==> src/rtl/miscv_pkg.sv <==
// Shared constants and types for the register-file read stage.
package miscv_pkg;
  localparam int DATA_W = 16;
  localparam int ADDR_W = 3;
  localparam int NREGS  = 8;
  localparam int NRD    = 2;  // decode-side read ports

  typedef logic [DATA_W-1:0] word_t;
  typedef logic [ADDR_W-1:0] reg_addr_t;
endpackage

==> src/rtl/regfile_read_stage_if.sv <==
// Write-back, decode-read and operand-latch signals of the read stage.
interface regfile_read_stage_if;
  import miscv_pkg::*;
  logic      wb_en;
  reg_addr_t wb_addr;
  word_t     wb_data;
  logic      in_valid;
  reg_addr_t rs1_addr;
  reg_addr_t rs2_addr;
  logic      stall;
  logic      flush;
  word_t     op1_q;
  word_t     op2_q;
  reg_addr_t rs1_q;
  reg_addr_t rs2_q;
  logic      out_valid;

  modport master (output wb_en, wb_addr, wb_data, in_valid, rs1_addr, rs2_addr,
                  stall, flush,
                  input  op1_q, op2_q, rs1_q, rs2_q, out_valid);
  modport slave  (input  wb_en, wb_addr, wb_data, in_valid, rs1_addr, rs2_addr,
                  stall, flush,
                  output op1_q, op2_q, rs1_q, rs2_q, out_valid);
endinterface

==> src/rtl/regfile_8x16.sv <==
// 8x16 register array, one write port, NRD write-first bypassed read ports.
// MISCV_ZERO_REG_EN: register 0 is hardwired to zero and writes to it vanish.
module regfile_8x16
  import miscv_pkg::*;
(
  input  logic                          clk,
  input  logic                          reset,
  input  logic                          wbEn,
  input  reg_addr_t                     wbAddr,
  input  word_t                         wbData,
  input  logic [NRD-1:0][ADDR_W-1:0]    rdAddr,
  output logic [NRD-1:0][DATA_W-1:0]    rdData,
  output logic                          wrEff   // write actually lands
);
  word_t regs [NREGS];

`ifdef MISCV_ZERO_REG_EN
  assign wrEff = wbEn && (wbAddr != '0);
`else
  assign wrEff = wbEn;
`endif

  // Array write; reset clears every entry
  always_ff @(posedge clk) begin
    if (reset) begin
      for (int i = 0; i < NREGS; i++) regs[i] <= '0;
    end else if (wrEff) begin
      regs[wbAddr] <= wbData;
    end
  end

  for (genvar g = 0; g < NRD; g++) begin : gRd
    word_t rd;
    // Read lookup with same-cycle write forwarded in
    always_comb begin
      rd = regs[rdAddr[g]];
      if (wrEff && (wbAddr == rdAddr[g])) rd = wbData;
`ifdef MISCV_ZERO_REG_EN
      if (rdAddr[g] == '0) rd = '0;
`endif
    end
    assign rdData[g] = rd;
  end
endmodule

==> src/rtl/regfile_read_stage.sv <==
// Register-file read stage: regfile_8x16 plus the ID/EX operand latch with
// flush > stall > normal priority. A write during stall refreshes any held
// operand whose latched source matches, so execute never sees stale data.
// Optional: MISCV_ZERO_REG_EN (handled inside regfile_8x16).
module regfile_read_stage
  import miscv_pkg::*;
(
  input logic                  clk,
  input logic                  reset,
  regfile_read_stage_if.slave  bus
);
  logic [NRD-1:0][ADDR_W-1:0] rdAddr;
  logic [NRD-1:0][DATA_W-1:0] rdData;
  logic [NRD-1:0][DATA_W-1:0] opQ;
  logic [NRD-1:0][ADDR_W-1:0] rsQ;
  logic                       wrEff;
  logic                       vldQ;

  assign rdAddr = {bus.rs2_addr, bus.rs1_addr};

  regfile_8x16 uRf (
    .clk    (clk),
    .reset  (reset),
    .wbEn   (bus.wb_en),
    .wbAddr (bus.wb_addr),
    .wbData (bus.wb_data),
    .rdAddr (rdAddr),
    .rdData (rdData),
    .wrEff  (wrEff)
  );

  for (genvar g = 0; g < NRD; g++) begin : gLane
    word_t     op;
    reg_addr_t rs;
    // Operand/source latch for one read port
    always_ff @(posedge clk) begin
      if (reset || bus.flush) begin
        op <= '0;
        rs <= '0;
      end else if (bus.stall) begin
        if (wrEff && (bus.wb_addr == rs)) op <= bus.wb_data;
      end else begin
        op <= rdData[g];
        rs <= rdAddr[g];
      end
    end
    assign opQ[g] = op;
    assign rsQ[g] = rs;
  end

  // Valid bit follows in_valid unless held by stall or squashed
  always_ff @(posedge clk) begin
    if (reset || bus.flush) vldQ <= 1'b0;
    else if (!bus.stall)    vldQ <= bus.in_valid;
  end

  assign bus.op1_q     = opQ[0];
  assign bus.op2_q     = opQ[1];
  assign bus.rs1_q     = rsQ[0];
  assign bus.rs2_q     = rsQ[1];
  assign bus.out_valid = vldQ;
endmodule

==> src/flat_wrapper.sv <==
// flat-port wrapper written by rule: the top's interface ports become plain ports
module regfile_read_stage_flat import miscv_pkg::*;
  (clk, reset, bus_wb_en, bus_wb_addr, bus_wb_data, bus_in_valid, bus_rs1_addr, bus_rs2_addr, bus_stall, bus_flush, bus_op1_q, bus_op2_q, bus_rs1_q, bus_rs2_q, bus_out_valid);
  regfile_read_stage_if bus_i ();
  input logic clk;
  input logic reset;
  input wire logic [$bits(bus_i.wb_en)-1:0] bus_wb_en;
  input wire logic [$bits(bus_i.wb_addr)-1:0] bus_wb_addr;
  input wire logic [$bits(bus_i.wb_data)-1:0] bus_wb_data;
  input wire logic [$bits(bus_i.in_valid)-1:0] bus_in_valid;
  input wire logic [$bits(bus_i.rs1_addr)-1:0] bus_rs1_addr;
  input wire logic [$bits(bus_i.rs2_addr)-1:0] bus_rs2_addr;
  input wire logic [$bits(bus_i.stall)-1:0] bus_stall;
  input wire logic [$bits(bus_i.flush)-1:0] bus_flush;
  output wire logic [$bits(bus_i.op1_q)-1:0] bus_op1_q;
  output wire logic [$bits(bus_i.op2_q)-1:0] bus_op2_q;
  output wire logic [$bits(bus_i.rs1_q)-1:0] bus_rs1_q;
  output wire logic [$bits(bus_i.rs2_q)-1:0] bus_rs2_q;
  output wire logic [$bits(bus_i.out_valid)-1:0] bus_out_valid;
  assign bus_i.wb_en = bus_wb_en;
  assign bus_i.wb_addr = bus_wb_addr;
  assign bus_i.wb_data = bus_wb_data;
  assign bus_i.in_valid = bus_in_valid;
  assign bus_i.rs1_addr = bus_rs1_addr;
  assign bus_i.rs2_addr = bus_rs2_addr;
  assign bus_i.stall = bus_stall;
  assign bus_i.flush = bus_flush;
  assign bus_op1_q = bus_i.op1_q;
  assign bus_op2_q = bus_i.op2_q;
  assign bus_rs1_q = bus_i.rs1_q;
  assign bus_rs2_q = bus_i.rs2_q;
  assign bus_out_valid = bus_i.out_valid;
  regfile_read_stage u_core (.clk(clk), .reset(reset), .bus(bus_i));
endmodule
==> config.mk <==
export PLATFORM = ihp-sg13g2
export DESIGN_NAME = regfile_read_stage_flat
export DESIGN_NICKNAME = d
export VERILOG_FILES = /design/src/rtl/miscv_pkg.sv /design/src/rtl/regfile_read_stage_if.sv /design/src/rtl/regfile_8x16.sv /design/src/rtl/regfile_read_stage.sv /design/src/flat_wrapper.sv
export SDC_FILE = /design/constraint.sdc
export NUM_CORES = 1
export LEC_CHECK = 0
export BUFFER_PORTS_ARGS = -buffer_cell sg13g2_buf_2
export CORE_MARGIN = 25
export CORE_UTILIZATION = 40
export DETAILED_ROUTE_END_ITERATION = 10
export PLACE_DENSITY = 0.69
export SLEW_MARGIN = 20
export SYNTH_ARGS = -nofsm -noshare
export SYNTH_HDL_FRONTEND = slang
export SYNTH_SLANG_ARGS = --single-unit
==> constraint.sdc <==
create_clock -name clk -period 1.35 [get_ports clk]
set_clock_uncertainty 0.15 [all_clocks]
set_input_delay 0.405 -clock clk [delete_from_list [all_inputs] [get_ports clk]]
set_output_delay 0.405 -clock clk [all_outputs]
set_load 0.1 [all_outputs]
* Word level (Yosys, flattened, before mapping)
Memory sizes are Yosys's and may differ from the RTL's. Index checks and enable logic that the tools add are counted.
Storage, ports and cells: output and inout port bits 39, RAM bits 128, input port bits 31, memories kept 1, logic and storage cells 32, register bits 39
Memories:
- u_core.uRf.regs | depth 8, bits a word 16, read ports 2, clocked after memory_dff 0, write ports 8, line regfile_8x16.sv:15 | word_t regs [NREGS];
Cells by class: mux-type cells 14, reductions and logical operators 6, equal/unequal tests 6
Operator list (count):
- $mux W16 | 7
- $reduce_or A16 Y1 | 1
- $eq A3 B3 Y1 | 4
- $mux W1 | 6
- $logic_and A1 B1 Y1 | 4
- $ne A2 B1 Y1 const B | 2
- $mux W3 | 1
- $logic_or A1 B1 Y1 | 1

* Longest topological paths before layout
Gate-level depths: netlist (run 1).
depth after elaboration 5, gate-level depth with buffers 7, depth with buffers taken out 4

* Hierarchy
A second synthesis (run 1) with hierarchy kept.
Unflattened totals: cells, all modules 835, area total of the unflattened synthesis 18516.0 um^2
Modules (own cells, without submodules):
- regfile_8x16 | times used 1, area each 14656.7 um^2, cells each 611, sequential area each 6270.6 um^2
- regfile_read_stage | times used 1, area each 3859.2 um^2, cells each 224, sequential area each 1910.6 um^2

* Worst setup path before layout (run 1)
No wires, ideal clock.
path type flip-flop to flip-flop, start reg u_core.gLane[1].rs[0], in the netlist u_core.bus.rs2_q[0], end reg u_core.gLane[1].op[10], in the netlist u_core.bus.op2_q[10], library setup time 0.123 ns, required time 1.077 ns, path slack -0.027 ns, arrival time 1.103 ns, path buffers 2, period minus slack after synthesis 1.377 ns, stages on the path, launching flop included 7, path through dfrbpq_1 > xnor2_1 > and4_1 > buf_4 > buf_8 > o21ai_1 > nand3_1
On the way: word-level cells in the longest chain between the ends 3
Ends and longest elaborated chain:
- from (decl) | line regfile_read_stage.sv:34 | reg_addr_t rs;
- from (signal assigned) | line regfile_read_stage.sv:44 | rs <= rdAddr[g];
- $eq A3 B3 Y1 | line regfile_read_stage.sv:41 | if (wrEff && (bus.wb_addr == rs)) op <= bus.wb_data;
- $logic_and A1 B1 Y1 | line regfile_read_stage.sv:41
- $ne A2 B1 Y1 (no source line)
- to (signal assigned) | line regfile_read_stage.sv:41
- to (signal assigned) | line regfile_read_stage.sv:43 | op <= rdData[g];
- to (decl) | line regfile_read_stage.sv:33 | word_t op;
No other way between the ends. A chain may end at the register's enable or synchronous reset.

* Final worst setup path (run 1)
start reg u_core.gLane[0].op[2], in the netlist u_core.bus.op1_q[2], end out bus_op1_q[2]
RTL lines:
- from (decl) | line regfile_read_stage.sv:33
- from (signal assigned) | line regfile_read_stage.sv:41
- from (signal assigned) | line regfile_read_stage.sv:43
- to (decl) | line flat_wrapper.sv:15 | output wire logic [$bits(bus_i.op1_q)-1:0] bus_op1_q;
No word-level cell between the ends.

==> results of run 1 <==
-- through the flow --
step,TNS (ps),utilization (%)
after floorplan,0,-
after global placement,-16620,46.93
after detailed placement,-18610,46.93
after CTS,0,50.86
after global routing,-4.320,51.19
final,0,51.19
-- registers in the layout (all words and copies together) (netlist names) --
name	count
u_core.bus.op1_q	16
u_core.bus.op2_q	16
u_core.bus.out_valid	1
u_core.bus.rs1_q	3
u_core.bus.rs2_q	3
u_core.uRf.regs	128
-- cell usage after synthesis, types with 4 or more instances --
library cell	instances	area (um2)
a21oi_1	7	63.50
buf_2	13	117.9
xnor2_1	12	174.2
nor2b_1	65	589.7
buf_8	50	1179
nand4_1	5	54.43
nand2_1	51	370.1
dfrbpq_1	167	8181
mux2_1	96	1742
buf_1	18	130.6
nand2b_1	65	589.7
and3_1	16	203.2
nand2_2	29	315.7
buf_4	18	261.3
and4_1	4	58.06
mux4_1	64	2439
nor2_2	5	54.43
o21ai_1	96	870.9
nand3_1	97	880.0
-- kinds of logic (layout without fill, tap and decap cells) --
group           after synthesis  after routing
mux                         160            160
other cells                   1            167
flops                       167            167
compound gates              103            103
xor+xnor                     12             12
buf+inv                     103            318
simple gates                345            345
-- worst max path at each step --
stage,cells past startpoint,slack [ps],endpoint,startpoint
after floorplan,6,5,u_core.bus.op1_q[2]$_SDFFE_PP0P_,bus_rs1_addr[2]
after global placement,6,-250,u_core.bus.op1_q[5]$_SDFFE_PP0P_,bus_rs1_addr[2]
after detailed placement,6,-260,u_core.bus.op1_q[0]$_SDFFE_PP0P_,bus_rs1_addr[2]
after CTS,1,0.5,bus_op2_q[14],u_core.bus.op2_q[14]$_SDFFE_PP0P_
after global routing,1,-3,bus_op1_q[7],u_core.bus.op1_q[7]$_SDFFE_PP0P_
final,1,50,bus_op1_q[2],u_core.bus.op1_q[2]$_SDFFE_PP0P_
-- worst register-to-register path: cells and delay by family, from the launching register on --
family / cells / stage delay (ps)
AND/OR/NAND/NOR: 2 / 340
flip-flops: 1 / 200
buffers and inverters: 1 / 160
XOR/XNOR: 1 / 110
AO/OA/AOI/OAI: 1 / 90
-- power by group --
part           switching, mW  internal (mW)
Clock                   1.69           3.54
Sequential            0.0511           6.83
Combinational          0.525          0.608
Total                   2.26           11.0
-- what timing repair did --
action / CTS / global route
resized for setup: 40 / 19
setup endpoints to repair: 35 / 19
setup buffers: 0 / 0
-- routing by layer --
| metal | GRT usage [%] | up-vias |
|---|---|---|
| Metal5 | 0 | - |
| Metal4 | 0.1239 | 0 |
| Metal3 | 12.35 | 123 |
| Metal2 | 17.78 | 3453 |
| Metal1 | - | 3966 |
-- area by class of cell --
| type | instances | area share [%] |
|---|---|---|
| inverters | 1 | 0.02341 |
| multi-input cells | 620 | 36.61 |
| flip-flops and latches | 167 | 35.24 |
| clock buffers | 50 | 6.500 |
| clock inverters | 7 | 0.1639 |
| repair buffers | 260 | 16.25 |
| tie cells | 167 | 5.213 |
==> out/qor.csv, run 1 <==
metric;value;unit
status;finished, violations left;
failing checks;max-fanout violations;
post-synthesis mux area share;22.56;%
area fraction in compound gates after synthesis;5.043;%
min-delay src;bus_in_valid;
Design Area, Final;23250;um2
mean area per synthesized cell;20.80;um2
initial antenna violation count;0;
pin count of the biggest net entering global routing;17;
I/O Buffers;69;
Synth Warn #;1;
filler cell count;2440;
Via density;5.929;
Critical Path Sink Type;primary output;
Final WS setup;49.79;ps
Rows;56;
IO Count;70;
Vias;7542;
crit path time final;1300;ps
CTS Sinks;167;
DRT Pass-1 Iters;4;
antenna-violating nets left;0;
Worst-Margin Slew;222.0;ps
largest family of logic cells by synthesized area;multiplexers;
power density over the cells;569.8;nW/um2
final-report max-slew violation count;0;
Crit Path Class;reg2out;
Metal4 WL;872;um
Post-DP Area;21320;um2
sequential cell area fraction in the yosys report;44.15;%
FF-to-FF path depth;5;
max layer used;Metal4;
Worst-path clk slew;30;ps
fin cells;1272;
number of distinct library cells after synthesis;27;
Post-Syn Area;18530;um2
H-tree levels;5;
core area;45420;um2
worst reg2reg startpoint;u_core.bus.rs1_q[2]$_SDFFE_PP0N_;
most common cell after layout, fill and taps aside;tiehi;
final hold slack;64.30;ps
commonest cells after routing, fill and taps aside;tiehi (167), dfrbpq_1 (160), buf_8 (106);
GR Overflow Total;0;
DRC violation count after routing;0;
hpwl dp;30420;um
# hold bufs at CTS;0;
Placer Congestion;0.5311;
critical path's top delay family;flip-flops;
reg2reg setup slack;190;ps
Placed Cells;1215;
capturing point of the worst reg2reg path;u_core.bus.op1_q[5]$_SDFFE_PP0P_;
Hold Vio Cnt, Final;0;
Worst Path Arrival;750;ps
Worst Path Max Fanout;2;
CTS tree;built;
routed wl Metal3;17920;um
clk buf depth;3;
Routed WL;38910;um
CP peak stage delay;200;ps
XOR/XNOR Fraction of Synth Area;0.9400;%
Clock Latency Late Sink;380;ps
wl on Metal2;20120;um
VDD IR max;19.02;mV
Layout area overhead;25.48;%
CP Launch Type;flip-flop;
Multi-input gate area;8511;um2
GRT Overall Usage;7.431;%
Starting Density;40.80;%
Slew headroom;91.15;%
max cap viols;0;
die width;265.2;um
Die ar.;70350;um2
slowest CP cell;dfrbpq_1;
DRT iter0 DRCs;392;
pre-CTS WS;-261.6;ps
vias in the first global route;8055;
final setup vio count;0;
Final Cycle Share;96.31;%
CP Cell Sequence;buf_4;
simple-gate share of the synthesized area;17.39;%
min-delay worst type;in2reg;
FMAX;769.1;MHz
Power Total;13.25;mW
share of layout cells above drive strength 1;22.17;%
Worst Path Required;800;ps
num tapcells;0;
final-stage net count;1297;
Inserted Clock Buffers;49;
diode count;0;
Root Driver;buf_8;
Bufs and invs on worst path;1;
max-fanout violation count;1;
first-pass GRT wire length;59050;um
Die Height;265.2;um
Syn Inst Count;891;
register area;8194;um2
worst hold path depth;3;
LEAKAGE;1573;nW
Hold EP;u_core.bus.out_valid$_SDFFE_PP0N_;
top_reg_cell synth;dfrbpq_1;
Seq cells post-synth;167;
wire per inst;30.59;um
Note: power is estimated with default switching activity, not from simulation.
==> run 2: changes to the inputs <==
- CORE_UTILIZATION: 40 -> 55
- PLACE_DENSITY: 0.69 -> 0.87
==> run 2 against run 1 <==
Compared with the run above: the flow still finishes with violations (max-fanout violations); count of clock-buffer cells in the layout stayed put; utilization is 19 points higher; sequential share of layout area about the same; sequential cell count did not move; largest cell class unchanged; worst setup slack worse by 1.8 ps; wire length up 10%; first-iteration DRC count up 61%; critical path type unchanged.
==> out/qor.csv, run 2 (synthesized netlist as in run 1, its figures left out) <==
metric;value;unit
Rows;48;
slowest CP cell;dfrbpq_1;
max cap viols;0;
clk buf depth;3;
IO Count;70;
DRT iter0 DRCs;631;
Worst-Margin Slew;191.0;ps
commonest cells after routing, fill and taps aside;tiehi (167), dfrbpq_1 (159), buf_8 (99);
GR Overflow Total;0;
VDD IR max;17.15;mV
max-fanout violation count;1;
final setup vio count;0;
CP Cell Sequence;buf_4;
Slew headroom;92.38;%
Multi-input gate area;8511;um2
final hold slack;83.54;ps
Starting Density;55.85;%
Hold Vio Cnt, Final;0;
vias in the first global route;8183;
Critical Path Sink Type;primary output;
status;finished, violations left;
Routed WL;42850;um
Root Driver;buf_8;
crit path time final;1302;ps
initial antenna violation count;0;
antenna-violating nets left;0;
Via density;6.495;
final-report max-slew violation count;0;
first-pass GRT wire length;62600;um
wire per inst;33.90;um
Die ar.;54550;um2
Die Height;233.6;um
I/O Buffers;69;
FMAX;768.0;MHz
Design Area, Final;23230;um2
die width;233.6;um
hpwl dp;30180;um
Inserted Clock Buffers;49;
Layout area overhead;25.38;%
Bufs and invs on worst path;1;
reg2reg setup slack;110;ps
failing checks;max-fanout violations;
pin count of the biggest net entering global routing;17;
Setup crit end;bus_op1_q[5];
capturing point of the worst reg2reg path;u_core.bus.op1_q[3]$_SDFFE_PP0P_;
critical path's top delay family;flip-flops;
post-CTS setup buffer count;0;
H-tree levels;5;
Final TNS setup;0;ps
Final Cycle Share;96.45;%
max reg flops;128;
CP peak stage delay;190;ps
Reg with most FFs;u_core.uRf.regs;
LEAKAGE;852.9;nW
power density over the cells;573.2;nW/um2
Placer Congestion;0.5130;
min-delay worst type;in2reg;
FF-to-FF path depth;6;
filler cell count;1293;
Worst Path Arrival;750;ps
CP Launch Type;flip-flop;
Clock Latency Late Sink;390;ps
diode count;0;
Crit Path Class;reg2out;
final-stage net count;1289;
most common cell after layout, fill and taps aside;tiehi;
Worst Path Required;800;ps
Worst-path clk slew;30;ps
Worst path depth;1;
worst reg2reg startpoint;u_core.bus.rs1_q[2]$_SDFFE_PP0N_;
register area;8196;um2
core area;33180;um2
CTS tree;built;
Placed Cells;1207;
Worst Path Max Fanout;2;
GRT Overall Usage;10.12;%
share of layout cells above drive strength 1;21.52;%
crit path from;u_core.bus.op1_q[5]$_SDFFE_PP0P_;
fin cells;1264;
DRC violation count after routing;0;
num tapcells;0;
Power Total;13.32;mW
CTS Sinks;167;
Vias;8210;
DRT Pass-1 Iters;5;
Post-DP Area;21240;um2
## run 2: how the worst min path moves through the flow
stage               slack [ps]                            startpoint  depth (start not counted)                              endpoint
finish                      80                       bus_wb_data[15]                          3  u_core.uRf.regs[7][15]$_SDFFCE_PN0P_
floorplan                  140  u_core.uRf.regs[2][15]$_SDFFCE_PN0P_                          2  u_core.uRf.regs[2][15]$_SDFFCE_PN0P_
detailed placement         150     u_core.bus.out_valid$_SDFFE_PP0N_                          2     u_core.bus.out_valid$_SDFFE_PP0N_
CTS                         50                          bus_in_valid                          3     u_core.bus.out_valid$_SDFFE_PP0N_
global placement           140     u_core.bus.out_valid$_SDFFE_PP0N_                          2     u_core.bus.out_valid$_SDFFE_PP0N_
global route                -4                       bus_wb_data[15]                          3  u_core.uRf.regs[7][15]$_SDFFCE_PN0P_
## run 2: timing repair
item | in CTS | in global routing
resized for setup | 38 | 28
setup endpoints to repair | 38 | 26
endpoints found under the hold margin | 0 | 0
hold buffers | 0 | 0
## run 2: power breakdown
part / switching, mW / internal (mW)
combinational: 0.549 / 0.603
sequential: 0.0582 / 6.83
clock: 1.73 / 3.54
total: 2.34 / 11.0
## run 2: per-layer routing
metal	share of wire, %	wire length, um	track usage, %
Metal2	53	22870	26.28
Metal3	42	17860	15.20
Metal4	4.9	2119	0.1997
Metal5	0	0	0
## run 2: metrics by stage
step	util (%)	setup WS [ps]
2_1_floorplan	-	4.862
3_3_place_gp	64.01	-179.1
3_5_place_dp	64.01	-233.8
4_1_cts	69.31	0.4242
5_1_grt	70.02	-67.55
6_report	70.02	47.97
## run 2: layout make-up
cell class | instances | area share, %
Inverter | 1 | 0.02343
Sequential cell | 167 | 35.28
Clock buffer | 50 | 6.505
Multi-Input combinational cell | 620 | 36.63
Timing Repair Buffer | 252 | 16.18
Clock inverter | 7 | 0.1640
Tie cell | 167 | 5.217
==> run 3: changes to the inputs <==
--- a/config.mk
+++ b/config.mk
@@ -8,2 +8,3 @@
 export BUFFER_PORTS_ARGS = -buffer_cell sg13g2_buf_2
+export CORE_ASPECT_RATIO = 2
 export CORE_MARGIN = 25
@@ -11,2 +12,3 @@
 export DETAILED_ROUTE_END_ITERATION = 10
+export HOLD_SLACK_MARGIN = 0.12
 export PLACE_DENSITY = 0.87
--- a/constraint.sdc
+++ b/constraint.sdc
@@ -4,2 +4,2 @@
 set_output_delay 0.405 -clock clk [all_outputs]
-set_load 0.1 [all_outputs]
+set_load 0.05 [all_outputs]
==> run 3 against run 2 <==
Compared with the run above: the flow still finishes with violations (max-fanout violations); via count is 7.4% higher; cell count is 0.63% higher; worst setup slack worse by 12 ps; register-to-register slack worse by 30 ps; clock power hardly changed; critical path depth stayed put; hold slack better by 73 ps; sequential share of layout area is 0.34 points higher; combinational power hardly changed; non-clock buffer count is 9 higher; maximum frequency is 0.90% lower; design area is 1.1% lower; highest routed layer is now Metal5.
==> out/qor.csv, run 3 (synthesized netlist as in run 1, its figures left out) <==
metric;value;unit
Hold EP;u_core.bus.out_valid$_SDFFE_PP0N_;
VDD IR max;11.28;mV
DRC violation count after routing;0;
power density over the cells;578.0;nW/um2
FF-to-FF path depth;5;
max cap viols;0;
Starting Density;55.83;%
crit path time final;1314;ps
critical path's top delay family;flip-flops;
Worst Path Required;800;ps
Worst Path Max Fanout;3;
antenna-violating nets left;0;
Power Total;13.28;mW
pin count of the biggest net entering global routing;17;
min-delay worst type;reg2reg;
max reg flops;128;
Net Sw Frac;17.46;%
Die Height;309.6;um
final hold slack;156.8;ps
Metal4 WL;5321;um
IO Count;70;
routed wl Metal3;15830;um
DRT Pass-1 Iters;5;
Reg power frac;51.9;%
GRT Overall Usage;11.04;%
share of layout cells above drive strength 1;21.23;%
reg2reg setup slack;80;ps
CP Launch Type;flip-flop;
vias in the first global route;8407;
die width;179.8;um
post-CTS setup buffer count;0;
final setup vio count;0;
wl on Metal2;24110;um
Vias;8819;
CTS tree;built;
first-pass GRT wire length;66840;um
FMAX;761.1;MHz
wire per inst;35.61;um
Layout area overhead;23.98;%
DRT iter0 DRCs;1039;
Worst-path clk slew;30;ps
Psw;2.318;mW
Rows;68;
Slew headroom;91.78;%
Crit Path Class;reg2out;
slowest CP cell;dfrbpq_1;
CP Cell Sequence;buf_4;
CTS Sinks;167;
worst reg2reg startpoint;u_core.bus.rs2_q[0]$_SDFFE_PP0N_;
Die ar.;55660;um2
Comb power frac;8.5;%
LEAKAGE;858.0;nW
commonest cells after routing, fill and taps aside;dfrbpq_1 (167), tiehi (167), buf_2 (98);
worst hold path depth;2;
failing checks;max-fanout violations;
status;finished, violations left;
min-delay src;u_core.bus.out_valid$_SDFFE_PP0N_;
max-fanout violation count;1;
Critical Path Sink Type;primary output;
Routed WL;45300;um
num tapcells;0;
core area;33190;um2
Via density;6.933;
capturing point of the worst reg2reg path;u_core.bus.op2_q[1]$_SDFFE_PP0P_;
Placer Congestion;0.4749;
Hold Vio Cnt, Final;0;
Root Driver;buf_8;
Clock Latency Late Sink;380;ps
cell internal power dissipation;10.96;mW
Final Cycle Share;97.32;%
CP peak stage delay;220;ps
Inserted Clock Buffers;49;
diode count;0;
Worst-Margin Slew;206.2;ps
H-tree levels;5;
Worst Path Arrival;760;ps
Reg with most FFs;u_core.uRf.regs;
I/O Buffers;69;
filler cell count;1319;
clk buf depth;3;
GR Overflow Total;0;
hpwl dp;30780;um
Bufs and invs on worst path;1;
initial antenna violation count;0;
final-stage net count;1298;
final-report max-slew violation count;0;
clock network power share;39.6;%
## run 3: how the worst max path moves through the flow
| stage | startpoint | endpoint | depth (start not counted) |
|---|---|---|---|
| 2_1_floorplan | bus_rs1_addr[2] | u_core.bus.op1_q[2]$_SDFFE_PP0P_ | 6 |
| 3_3_place_gp | bus_wb_addr[0] | u_core.uRf.regs[2][12]$_SDFFCE_PN0P_ | 8 |
| 3_5_place_dp | bus_wb_addr[0] | u_core.uRf.regs[2][6]$_SDFFCE_PN0P_ | 8 |
| 4_1_cts | u_core.bus.rs1_q[1]$_SDFFE_PP0N_ | bus_rs1_q[1] | 1 |
| 5_1_grt | u_core.bus.rs1_q[0]$_SDFFE_PP0N_ | bus_rs1_q[0] | 1 |
| 6_report | u_core.bus.rs1_q[0]$_SDFFE_PP0N_ | bus_rs1_q[0] | 1 |
## run 3: cell type report
cell class / instances / area [um2] / area share (%)
multi-input combinational: 620 / 8511 / 37.05
tie: 167 / 1212 / 5.276
inverter: 1 / 5.443 / 0.02369
clock inverter: 7 / 38.10 / 0.1659
timing repair buffer: 261 / 3522 / 15.33
clock buffer: 49 / 1504 / 6.547
sequential: 167 / 8181 / 35.61
## run 3: power groups by stage
stage               clock (mW)  combinational, mW  sequential [mW]
global placement             0               1.02             6.93
finish                    5.26               1.13             6.89
CTS                       5.24               1.09             6.89
floorplan                    0              0.761             6.95
global route              5.47               1.18             6.89
detailed placement           0               1.04             6.94
## run 3: worst min-delay path: stages, from the launching register on
cell and delay [ps]:
dfrbpq_1 180, nand2_1 40, a21oi_1 50
## run 3: routing by layer
layer | share of wire, % | GRT usage (%)
Metal2 | 53 | 31.42
Metal4 | 12 | 1.778
Metal3 | 35 | 13.12
Metal5 | 0.086 | 0
## run 3: stage by stage
step                utilization (%)  cell area [um2]  instances  setup TNS, ps  worst slack [ps]
global placement              63.85            21190       1205         -16150            -180.8
finish                        69.22            22970       1272              0             36.15
detailed placement            63.90            21210       1207         -18480            -217.4
global route                  69.22            22970       1272         -23.34            -23.34
floorplan                         -            19740       1057              0             4.862
CTS                           68.99            22900       1272              0             12.72
## run 3: timing repair
action,CTS,global route
setup endpoints to repair,0,6
hold buffers,9,0
hold endpoints to repair,14,0
resized for setup,0,11
